File: config.mk
export PLATFORM = asap7
export DESIGN_NAME = approx_mult4x4_csam
export DESIGN_NICKNAME = d
export VERILOG_FILES = /design/src/rtl/mult_pkg.sv /design/src/rtl/csam_full_adder.sv /design/src/rtl/approx_mult4x4_csam.sv
export SDC_FILE = /design/constraint.sdc
export NUM_CORES = 1
export LEC_CHECK = 0
export ABC_AREA = 1
export BUFFER_PORTS_ARGS = -buffer_cell BUFx4_ASAP7_75t_R
export CORE_AREA = 1 1 6.5 6.7
export CORNER = TC
export DETAILED_ROUTE_END_ITERATION = 10
export DIE_AREA = 0 0 7.5 7.7
export PLACE_DENSITY = 0.74
export SETUP_SLACK_MARGIN = 15.0
export SKIP_LAST_GASP = 1
export SYNTH_ARGS = -nofsm -noshare
export SYNTH_HDL_FRONTEND = slang
export SYNTH_HIERARCHICAL = 1
export SYNTH_MINIMUM_KEEP_SIZE = 0
export SYNTH_SLANG_ARGS = --single-unit
File: constraint.sdc
# times in ps, capacitances in fF
create_clock -name clk -period 590 [get_ports clk]
set_input_delay 59 -clock clk [delete_from_list [all_inputs] [get_ports clk]]
set_output_delay 59 -clock clk [all_outputs]
set_load 2 [all_outputs]
File: src/rtl/mult_pkg.sv
// Shared widths and defaults for the 4x4 approximate carry-save array multiplier.
package mult_pkg;
  localparam int N_BITS          = 4;
  localparam int P_BITS          = 8;
  localparam int APPROX_COLS_DEF = 3;
endpackage

File: src/rtl/csam_full_adder.sv
// One-bit full adder cell of the carry-save array; half adders tie cin low.
module csam_full_adder (
  input  logic a,
  input  logic b,
  input  logic cin,
  output logic sum,
  output logic cout
);
  assign sum  = a ^ b ^ cin;
  assign cout = (a & b) | (a & cin) | (b & cin);
endmodule

File: src/rtl/approx_mult4x4_csam.sv
// Registered 4x4 unsigned approximate multiplier: OR-compressed low columns,
// carry-save array plus ripple adder for the remaining columns.
module approx_mult4x4_csam
  import mult_pkg::*;
#(
  parameter int APPROX_COLS = APPROX_COLS_DEF
) (
  input  logic              clk,
  input  logic              rst_n,
  input  logic              in_valid,
  input  logic [N_BITS-1:0] A,
  input  logic [N_BITS-1:0] B,
  output logic              out_valid,
  output logic [P_BITS-1:0] P
);
  logic [N_BITS-1:0][N_BITS-1:0] pp;      // pp[i][j] = A[j] & B[i], approximated columns zeroed
  logic [P_BITS-1:0]             or_col;
  logic [P_BITS-1:0]             sum_exact;
  logic [P_BITS-1:0]             p_d, p_q;
  logic                          vld_q;
  logic                          s [N_BITS][N_BITS];
  logic                          c [N_BITS][N_BITS];
  logic [2:0]                    rc;

  always_comb begin
    pp     = '0;
    or_col = '0;
    for (int i = 0; i < N_BITS; i++) begin
      for (int j = 0; j < N_BITS; j++) begin
        if (i + j < APPROX_COLS) or_col[i+j] = or_col[i+j] | (A[j] & B[i]);
        else                     pp[i][j]    = A[j] & B[i];
      end
    end
  end

  genvar r, j;
  for (j = 0; j < N_BITS; j++) begin : g_row0
    assign s[0][j] = pp[0][j];
    assign c[0][j] = 1'b0;
  end

  // Row r cell j has weight r+j: adds pp, the shifted sum and the carry of the row above.
  for (r = 1; r < N_BITS; r++) begin : g_row
    for (j = 0; j < N_BITS; j++) begin : g_col
      logic b_in;
      if (j < N_BITS - 1) begin : g_sum
        assign b_in = s[r-1][j+1];
      end else begin : g_top
        assign b_in = 1'b0;
      end
      csam_full_adder u_fa (
        .a   (pp[r][j]),
        .b   (b_in),
        .cin (c[r-1][j]),
        .sum (s[r][j]),
        .cout(c[r][j])
      );
    end
  end

  for (j = 0; j < N_BITS - 1; j++) begin : g_rip
    logic cin_r;
    if (j == 0) begin : g_first
      assign cin_r = 1'b0;
    end else begin : g_next
      assign cin_r = rc[j-1];
    end
    csam_full_adder u_fa (
      .a   (s[N_BITS-1][j+1]),
      .b   (c[N_BITS-1][j]),
      .cin (cin_r),
      .sum (sum_exact[N_BITS+j]),
      .cout(rc[j])
    );
  end

  // Product never exceeds 225, so bit 7 cannot carry out: a half-adder sum suffices.
  assign sum_exact[P_BITS-1] = c[N_BITS-1][N_BITS-1] ^ rc[2];
  assign sum_exact[0] = s[0][0];
  for (r = 1; r < N_BITS; r++) begin : g_low
    assign sum_exact[r] = s[r][0];
  end

  // Exact part has zeros below APPROX_COLS, so OR merges the compressed columns.
  assign p_d = sum_exact | or_col;

  always_ff @(posedge clk or negedge rst_n) begin
    if (!rst_n) begin
      p_q   <= '0;
      vld_q <= 1'b0;
    end else begin
      vld_q <= in_valid;
      if (in_valid) p_q <= p_d;
    end
  end

  assign P         = p_q;
  assign out_valid = vld_q;
endmodule

### Word-level counts from Yosys, hierarchy flattened

Cells that the tools add are included.

* bitwise gates (word level): 63

Operators by type and width (number)
* bitwise AND 1 bit: 35
* bitwise XOR 1 bit: 14
* bitwise OR 1 bit: 13
* bitwise OR 8 x 3 -> 8 bit: 1

* bits in registers: 9
* output and inout bits: 9

### Logic depth before layout (Yosys ltp)

Gate-level depths: netlist (run 1).

* depth after elaboration: 13
* gate-level depth with buffers: 15

### By module

The synthesis (run 1) kept the hierarchy.

Modules (own cells, without submodules)
* approx_mult4x4_csam: cells each 57, times used 1, area each 7.552 um^2
* csam_full_adder: cells each 3, times used 15, area each 0.350 um^2

### Worst setup path after synthesis (run 1)

OpenSTA, ideal clock, no wires.

* path type: input -> register
* start point: input B[1]
* end point: register p_q[6] (netlist: P[6])
* setup slack: 121.0 ps
* arrival time: 450.2 ps
* stages on the path: 14
* library setup time: 18.7 ps
* data required time: 571.3 ps
* cell sequence: AND2x2 > FAx1 > INVx3 > FAx1 > INVx3 > FAx1 > INVx3 > FAx1 > INVx3 > FAx1 > INVx3 > FAx1 > INVx3 > AO21x2

RTL lines
* from (decl): RTL line approx_mult4x4_csam.sv:12 `input logic [N_BITS-1:0] B,`
* to (signal assigned): RTL line approx_mult4x4_csam.sv:93 `if (in_valid) p_q <= p_d;`
* to (decl): RTL line approx_mult4x4_csam.sv:19 `logic [P_BITS-1:0] p_d, p_q;`

==> impl_results.md, run 1 <==
- Fmax: 2110 MHz
- Worst-Skew Late Latency: 38 ps
- CTS tree: built
- DR WL M3: 88 microns
- Crit end category: register
- Arr. time, crit path: 495 ps
- RSZ-0062 raised after global routing: no
- Worst R2R Setup Slack: 472 ps
- Initial Util: 0.435
- Seq/Total Area, Yosys: 0.267
- Share of post-route cells with drive strength above 1: 0.486
- Maxcap violations: 0
- Clock buffer depth: 2
- Finished Cell Area: 16.8 sq um
- Area contributors post-synth: DFFASRHQNx1 (27%), FAx1 (24%), INVx3 (17%)
- Tcrit/Tclk final: 0.805
- Startpoint types: input port
- Row count: 20
- Drt pass-1 iters: 2
- Filler cells: 178
- 1st-iter DRT viols: 20
- Vias: 737
- Crit path max fanout: 4
- Final wirelength: 167 microns
- Port-buffer cells: 19
- Worst hold-check path type: input port to async pin
- Routability cong.: 0.458
- Worst Path Class, Setup: input port to register
- Setup slack at placement: 70.3 ps
- VDD IR max: 0.00391 V
- Synth Area per Inst: 0.126 sq um
- Largest net degree at the start of global routing: 16
- CTS resizes: 0
- M4 WL: 17 microns
- Ys async rst share: 1.00
- CTS Hold Bufs: 0
- TritonCTS buffer count: 3
- Die height: 7.70 microns
- Post-synthesis instance total: 102
- YS warnings: 47
- Die Area: 57.8 sq um
- Total grt overflow: 0
- Pin slew with the least headroom to its limit: 65.1 ps
- Synthesized flop and latch total: 9
- Htree depth: 1
- IO Pins: 20
- Root Driver: BUFx2
- Clk slew on worst S/H paths: 17 ps
- Avg Vias per Cell: 4.01
- Top-area cell type share of the netlist area: 0.267
- Setup Viol. Count Final: 0
- Dpl hpwl: 165 microns
- CORE AREA: 29.5 sq um
- CTS Sinks: 9
- Die W: 7.50 microns
- Post-DRT Antenna Nets: 0
- Nets: 171
- Setup_tns: 0 ps
- Most instantiated cells after synthesis: INVx3 (30), FAx1 (15), AND2x2 (12)
- Clk_skew: 0 ps
- Count leader, synth: INVx3
- Slew headroom: 0.797
- First-pass GRT wire length: 318 microns
- Pleak: 11.8 nW
- Synthesis-to-layout area growth: 31.3%
- Final min period: 475 ps
- Final core occ: 0.571
- DR DRC count: 0
- Power Density: 6410 mW/mm^2
- Antenna Cells: 0
- Leading area contributor after synthesis: DFFASRHQNx1
- CP required: 610 ps
- Post-synth cell types: 16
- Number of global-route vias before repair: 805
- Post-CTS setup buffers: 0
- Slew Viols, Final: 0
- All-Layer GR Usage: 0.0428
- Status: complete, no violations
- Cell Area, Placed: 16.5 sq um
- WL M2: 57 microns
- Wire per inst: 0.908 microns
- Dominant synthesized flop cell: DFFASRHQNx1
- Hold Fails Final Rpt: 0
- Synthesized cell area: 12.8 sq um
- Worst Slack Setup Final: 115 ps
cell usage in the layout, fill, tap and decap left out:
cell type / instances
AND2x2: 12
AO21x1: 1
AO21x2: 4
AOI21x1: 2
AOI22x1: 2
BUFx2: 4
BUFx4: 19
DFFASRHQNx1: 9
FAx1: 15
INVx1: 11
INVx3: 30
NAND2x1: 2
NOR2x1: 9
OAI21x1: 1
TIEHIx1: 9
TIELOx1: 13
XNOR2x2: 1
per-stage QoR:
step | hold slack [ps] | power, mW | std cells
6_report | 17.8 | 0.108 | 184
5_1_grt | 16.1 | 0.112 | 184
4_1_cts | 17.3 | 0.109 | 184
3_5_place_dp | 61.4 | 0.0961 | 180
3_3_place_gp | 61.3 | 0.0954 | 180
2_1_floorplan | 37.8 | 0.0816 | 122
layout make-up:
type	instances	area (sq um)	share of cell area
tie	22	0.962	0.0572
sequential	9	3.41	0.203
inverter	41	2.67	0.159
timing repair buffer	19	1.94	0.115
multi-input combinational	49	6.37	0.379
clock buffer	4	0.292	0.0173
tap	40	1.17	0.0694
metal layers:
layer | vias up | share of wire | track usage
M7 | - | 0 | 0
M1 | 305 | - | -
M4 | 7 | 0.10 | 0.0212
M5 | 0 | 0.024 | 0.0170
M2 | 394 | 0.34 | 0.0842
M6 | 0 | 0 | 0
M3 | 31 | 0.53 | 0.0869
power breakdown:
group | switching (mW) | total, mW | internal (mW) | leakage [nW]
logic | 0.0357 | 0.0679 | 0.0321 | 9.96
clock network | 0.00589 | 0.0127 | 0.00684 | 0.273
registers | 0.00308 | 0.0271 | 0.0240 | 1.60
registers in the layout (all words and copies together) (netlist names):
register	count
out_valid	1
P	8
final timing paths:
path / startpoint / endpoint / cells past startpoint
setup reg to reg: P[2]$_DFFE_PN0P_ / P[2]$_DFFE_PN0P_ / 3
setup / recovery: B[1] / P[6]$_DFFE_PN0P_ / 15
min in group clk: in_valid / out_valid$_DFF_PN0_ / 1
max in group asynchronous: rst_n / P[6]$_DFFE_PN0P_ / 1
hold / removal: rst_n / P[3]$_DFFE_PN0P_ / 1
hold reg to reg: P[1]$_DFFE_PN0P_ / P[1]$_DFFE_PN0P_ / 3
kinds of logic after synthesis:
| kind of cell | count (synthesis) | share of synthesized area |
|---|---|---|
| AND/OR/NAND/NOR | 23 | 0.157 |
| buffers and inverters | 42 | 0.229 |
| adder cells (fa/ha/maj) | 15 | 0.239 |
| XOR/XNOR | 1 | 0.0125 |
| flip-flops | 9 | 0.267 |
| AO/OA/AOI/OAI | 10 | 0.0888 |
| other | 2 | 0.00683 |
critical path, stage by stage:
cell	delay (ps)
BUFx4	26
AND2x2	25
FAx1	39
INVx3	15
FAx1	63
INVx3	17
FAx1	58
INVx3	14
FAx1	32
INVx3	12
FAx1	30
INVx3	12
FAx1	60
INVx3	12
AO21x2	21
(Power assumes the default switching activity.)
==> inputs of run 2 (changes only) <==
ABC_AREA = 0   (was 1)
PLACE_DENSITY = 0.75   (was 0.74)
clock period = 400 ps   (was 590 ps; I/O delays follow)
==> impl_results.md, run 2 <==
- Dominant synthesized flop cell: DFFASRHQNx1
- CTS Sinks: 9
- Root Driver: BUFx2
- CP required: 420 ps
- Clk pwr share: 0.112
- Leading area contributor after synthesis: DFFASRHQNx1
- RSZ-0062 raised after global routing: yes
- Worst R2R Setup Slack: 284 ps
- Filler cells: 168
- Synth Area per Inst: 0.128 sq um
- Nets: 176
- CP startpoint: A[3]
- First-pass GRT wire length: 326 microns
- Row count: 20
- P_sw: 0.0640 mW
- Dpl hpwl: 161 microns
- Most frequent cells in the layout: INVx3 (30), FAx1 (15), BUFx4 (15), TIELOx1 (13), AND2x2 (10)
- Power Density: 9220 mW/mm^2
- Cell Area, Placed: 17.0 sq um
- Clock buffer depth: 2
- Reg2reg path depth: 2
- Number of global-route vias before repair: 805
- Slew Viols, Final: 0
- Worst hold-check path type: input port to async pin
- Slew headroom: 0.799
- Setup_tns: -97.0 ps
- CORE AREA: 29.5 sq um
- Most common cell after layout, fill and taps aside: INVx3
- Die W: 7.50 microns
- Worst Path Class, Setup: input port to register
- Pin slew with the least headroom to its limit: 64.4 ps
- TritonCTS buffer count: 3
- Fmax: 2200 MHz
- Setup Viol. Count Final: 2
- Drt pass-1 iters: 2
- Worst Slack Setup Final: -54.2 ps
- Max reg flops: 8
- CP endpoint: P[6]$_DFFE_PN0P_
- Die height: 7.70 microns
- Clk slew on worst S/H paths: 16 ps
- Routability cong.: 0.464
- Combinational Power Share: 0.654
- Pleak: 13.7 nW
- YS warnings: 47
- Port-buffer cells: 19
- Register cell area after layout: 3.41 sq um
- Most instantiated cells after synthesis: INVx3 (30), FAx1 (15), AND2x2 (13)
- Ys async rst share: 1.00
- Tcrit/Tclk final: 1.14
- Clk_skew: 0 ps
- Sw frac: 0.390
- Min Hold Slack: 15.1 ps
- All-Layer GR Usage: 0.0432
- Count leader, synth: INVx3
- 1st-iter DRT viols: 12
- Htree depth: 1
- DR DRC count: 0
- Total grt overflow: 0
- R2r endpoint: P[5]$_DFFE_PN0P_
- CTS tree: built
- Seq/Total Area, Yosys: 0.275
- Area contributors post-synth: DFFASRHQNx1 (27%), FAx1 (25%), INVx3 (18%)
- Hold Fails Final Rpt: 0
- Failing checks: negative setup slack
- Crit path max fanout: 3
- Antenna Cells: 0
- Largest net degree at the start of global routing: 11
- Top-area cell type share of the netlist area: 0.275
- Arr. time, crit path: 474 ps
- Worst-Skew Late Latency: 37 ps
- Int Power: 0.100 mW
- Avg Vias per Cell: 3.98
- Wire per inst: 0.862 microns
- Vias: 753
- Synthesized cell area: 12.4 sq um
- Maxcap violations: 0
- Die Area: 57.8 sq um
- Share of post-route cells with drive strength above 1: 0.564
- Post-DRT Antenna Nets: 0
- Post-synthesis instance total: 97
- Post-synth cell types: 19
- Synthesis-to-layout area growth: 43.4%
- Reg power frac: 0.233
- Startpoint types: input port
- R2r startpoint: P[5]$_DFFE_PN0P_
- Multi-input gate area: 6.11 sq um
- Final wirelength: 163 microns
- Crit end category: register
- Finished Cell Area: 17.8 sq um
- Final min period: 454 ps
- VDD IR max: 0.00486 V
- Synthesized flop and latch total: 9
- Status: finished with violations
- IO Pins: 20
- Initial Util: 0.422
==> run 2: cell count changes in the layout (fill, tap and decap cells not counted), sizes merged, moves of 2 or more <==
cell and change:
AOI21 -2, OA21 +4, NOR2 -9, AOI22 -2, BUF +10
==> run 2: logic make-up after synthesis <==
kind of cell,Yosys count,share of synthesized area
buf+inv,41,0.241
compound gates,11,0.0915
xor+xnor,1,0.0129
flops,9,0.275
other cells,2,0.00704
simple gates,18,0.127
fa+ha+maj,15,0.246
==> run 2: worst min path at each step <==
stage	from	end	slack (ps)	depth (start not counted)
2_1_floorplan	rst_n	P[0]$_DFFE_PN0P_	19	0
3_3_place_gp	rst_n	P[6]$_DFFE_PN0P_	42	1
3_5_place_dp	rst_n	P[6]$_DFFE_PN0P_	42	1
4_1_cts	rst_n	P[3]$_DFFE_PN0P_	15	2
5_1_grt	rst_n	P[7]$_DFFE_PN0P_	14	2
6_report	rst_n	P[7]$_DFFE_PN0P_	15	2
==> run 2: critical path: stages <==
cell and delay [ps]:
BUFx12f 13, AND2x4 19, FAx1 38, INVx3 13, FAx1 51, BUFx3 25
INVx3 8, FAx1 55, INVx3 14, FAx1 32, INVx3 12, FAx1 31
INVx3 13, FAx1 61, INVx3 12, AND2x2 20, AO21x1 15
==> run 2: metal layers <==
metal / up-vias / wire [microns] / track usage
M7: - / 0 / 0
M6: 0 / 0 / 0
M5: 0 / 6 / 0.0178
M4: 7 / 13 / 0.0191
M3: 28 / 83 / 0.0836
M2: 403 / 60 / 0.0916
M1: 315 / - / -
==> run 2: layout make-up <==
class / count / share of cell area
sequential: 9 / 0.191
tap: 40 / 0.0655
tie: 22 / 0.0540
clock buffer: 4 / 0.0164
timing repair buffer: 29 / 0.177
inverter: 40 / 0.153
multi-input combinational: 45 / 0.343
==> run 2: power groups by stage <==
| stage | Clock (mW) | Combinational [mW] | Sequential [mW] |
|---|---|---|---|
| 2_1_floorplan | 0 | 0.0818 | 0.0387 |
| 3_3_place_gp | 0 | 0.106 | 0.0390 |
| 3_5_place_dp | 0 | 0.107 | 0.0390 |
| 4_1_cts | 0.0187 | 0.108 | 0.0384 |
| 5_1_grt | 0.0195 | 0.113 | 0.0388 |
| 6_report | 0.0185 | 0.108 | 0.0383 |
==> run 2: repair_timing <==
action,CTS,global route
endpoints found under the hold margin,9,0
setup endpoints to repair,4,4
pin swaps,12,3
gates resized for setup,10,0
hold buffers,1,0
setup buffers,0,0
==> run 2: stage by stage <==
step / total power, mW / instances / util / setup WS (ps)
after CTS: 0.166 / 189 / 0.605 / -56.1
after global routing: 0.172 / 189 / 0.605 / -74.9
after global placement: 0.145 / 184 / 0.577 / -103
after detailed placement: 0.146 / 184 / 0.577 / -110
after floorplan: 0.121 / 117 / - / -61.8
final: 0.164 / 189 / 0.605 / -54.2
==> inputs of run 3 (changes only) <==
PLACE_DENSITY = default   (was 0.75)
PLACE_DENSITY_LB_ADDON = 0.3   (was default)
==> impl_results.md, run 3 (synthesis gave the netlist of run 2 again) <==
- Routability cong.: 0.471
- Vias: 780
- Arr. time, crit path: 470 ps
- Cell Area, Placed: 17.1 sq um
- IO Pins: 20
- Placed cells: 185
- Pwr Total: 0.166 mW
- CORE AREA: 29.5 sq um
- DR DRC count: 0
- Clk slew on worst S/H paths: 18 ps
- RSZ-0062 raised after global routing: yes
- Most frequent cells in the layout: INVx3 (30), FAx1 (15), BUFx4 (15), TIELOx1 (13)
- Initial Util: 0.422
- Nets: 177
- Power Density: 9250 mW/mm^2
- R2r startpoint: P[5]$_DFFE_PN0P_
- Most common cell after layout, fill and taps aside: INVx3
- CTS Sinks: 9
- Wire per inst: 0.853 microns
- Clk_skew: 0 ps
- Share of post-route cells with drive strength above 1: 0.567
- 1st-iter DRT viols: 25
- Row count: 20
- Crit path max fanout: 3
- Pleak: 13.8 nW
- Tcrit/Tclk final: 1.13
- Post-CTS setup buffers: 0
- First-pass GRT wire length: 317 microns
- All-Layer GR Usage: 0.0420
- Hold Fails Final Rpt: 0
- Number of global-route vias before repair: 838
- Status: finished with violations
- TritonCTS buffer count: 3
- Port-buffer cells: 19
- Startpoint types: input port
- Htree depth: 1
- Drt pass-1 iters: 2
- Worst-Skew Late Latency: 38 ps
- Root Driver: BUFx2
- Slew headroom: 0.799
- Worst Slack Setup Final: -50.7 ps
- Filler cells: 181
- Total grt overflow: 0
- Worst path bufs/invs: 8
- Final core occ: 0.608
- Maxcap violations: 0
- Crit path max-delay family: adder cells
- Worst path cell trace: BUFx12f -> AND2x4 -> FAx1 -> INVx3 -> FAx1 -> BUFx3 -> INVx3 -> FAx1 -> INVx3 -> FAx1 -> INVx3 -> FAx1 -> INVx3 -> FAx1 -> INVx3 -> AND2x2 -> AO21x1
- Reg2reg path depth: 2
- Failing checks: negative setup slack
- Die Area: 57.8 sq um
- Fmax: 2220 MHz
- Antenna Cells: 0
- Worst hold-check path type: input port to async pin
- Crit end category: register
- CP peak stage delay: 61 ps
- CP required: 419 ps
- Die W: 7.50 microns
- Post-route insts no fill: 190
- Clock buffer depth: 2
- Pin slew with the least headroom to its limit: 64.3 ps
- Dpl hpwl: 162 microns
- Slew Viols, Final: 0
- Final min period: 451 ps
- Worst R2R Setup Slack: 284 ps
- Largest net degree at the start of global routing: 11
- R2r endpoint: P[5]$_DFFE_PN0P_
- Slowest CP cell: FAx1
- Setup Viol. Count Final: 2
- Synthesis-to-layout area growth: 44.1%
- Avg Vias per Cell: 4.11
- VDD IR max: 0.00493 V
- Finished Cell Area: 17.9 sq um
- Post-DRT Antenna Nets: 0
- Die height: 7.70 microns
- Worst Path Class, Setup: input port to register
- Final wirelength: 162 microns
- Max reg flops: 8
- CTS tree: built
-- run 3: cell count changes in the layout (fill, tap and decap cells not counted) --
cell	delta
BUFx3	+1
-- run 3: layout make-up --
class | instances | area [sq um] | share of cell area
multi-input combinational | 45 | 6.11 | 0.341
sequential | 9 | 3.41 | 0.191
timing repair buffer | 30 | 3.24 | 0.181
inverter | 40 | 2.73 | 0.152
tap | 40 | 1.17 | 0.0651
tie | 22 | 0.962 | 0.0537
clock buffer | 4 | 0.292 | 0.0163
-- run 3: worst max-delay path by stage --
stage                        to  cells after the start  from
2_1_floorplan  P[6]$_DFFE_PN0P_                     15  B[1]
3_3_place_gp   P[6]$_DFFE_PN0P_                     17  B[1]
3_5_place_dp   P[6]$_DFFE_PN0P_                     18  A[3]
4_1_cts        P[6]$_DFFE_PN0P_                     17  A[3]
5_1_grt        P[6]$_DFFE_PN0P_                     17  A[3]
6_report       P[6]$_DFFE_PN0P_                     17  A[3]
-- run 3: report_power, final --
group / switching, mW / total (mW) / internal (mW) / leakage, nW
logic: 0.0529 / 0.109 / 0.0556 / 11.9
registers: 0.00280 / 0.0383 / 0.0355 / 1.62
clock network: 0.00873 / 0.0188 / 0.0101 / 0.273
-- run 3: repair_timing --
action                                  in CTS  in global routing
pin swaps                                   13                  2
endpoints found under the setup margin       4                  4
hold endpoints to repair                     9                  0
resized for setup                           10                  0
hold buffers                                 1                  0
-- run 3: metal layers --
layer | up-vias | track usage | wire length [microns]
M7 | - | 0 | 0
M6 | 0 | 0 | 0
M5 | 0 | 0.0252 | 7
M4 | 6 | 0.0134 | 14
M3 | 28 | 0.0913 | 88
M2 | 429 | 0.0752 | 52
M1 | 317 | - | -
-- run 3: metrics by stage --
step	TNS [ps]	worst slack, ps	hold slack [ps]
floorplan	-117	-61.8	18.8
global placement	-273	-106	42.1
detailed placement	-295	-115	42.4
CTS	-97.9	-54.0	14.3
global route	-137	-68.1	14.8
finish	-92.2	-50.7	13.9
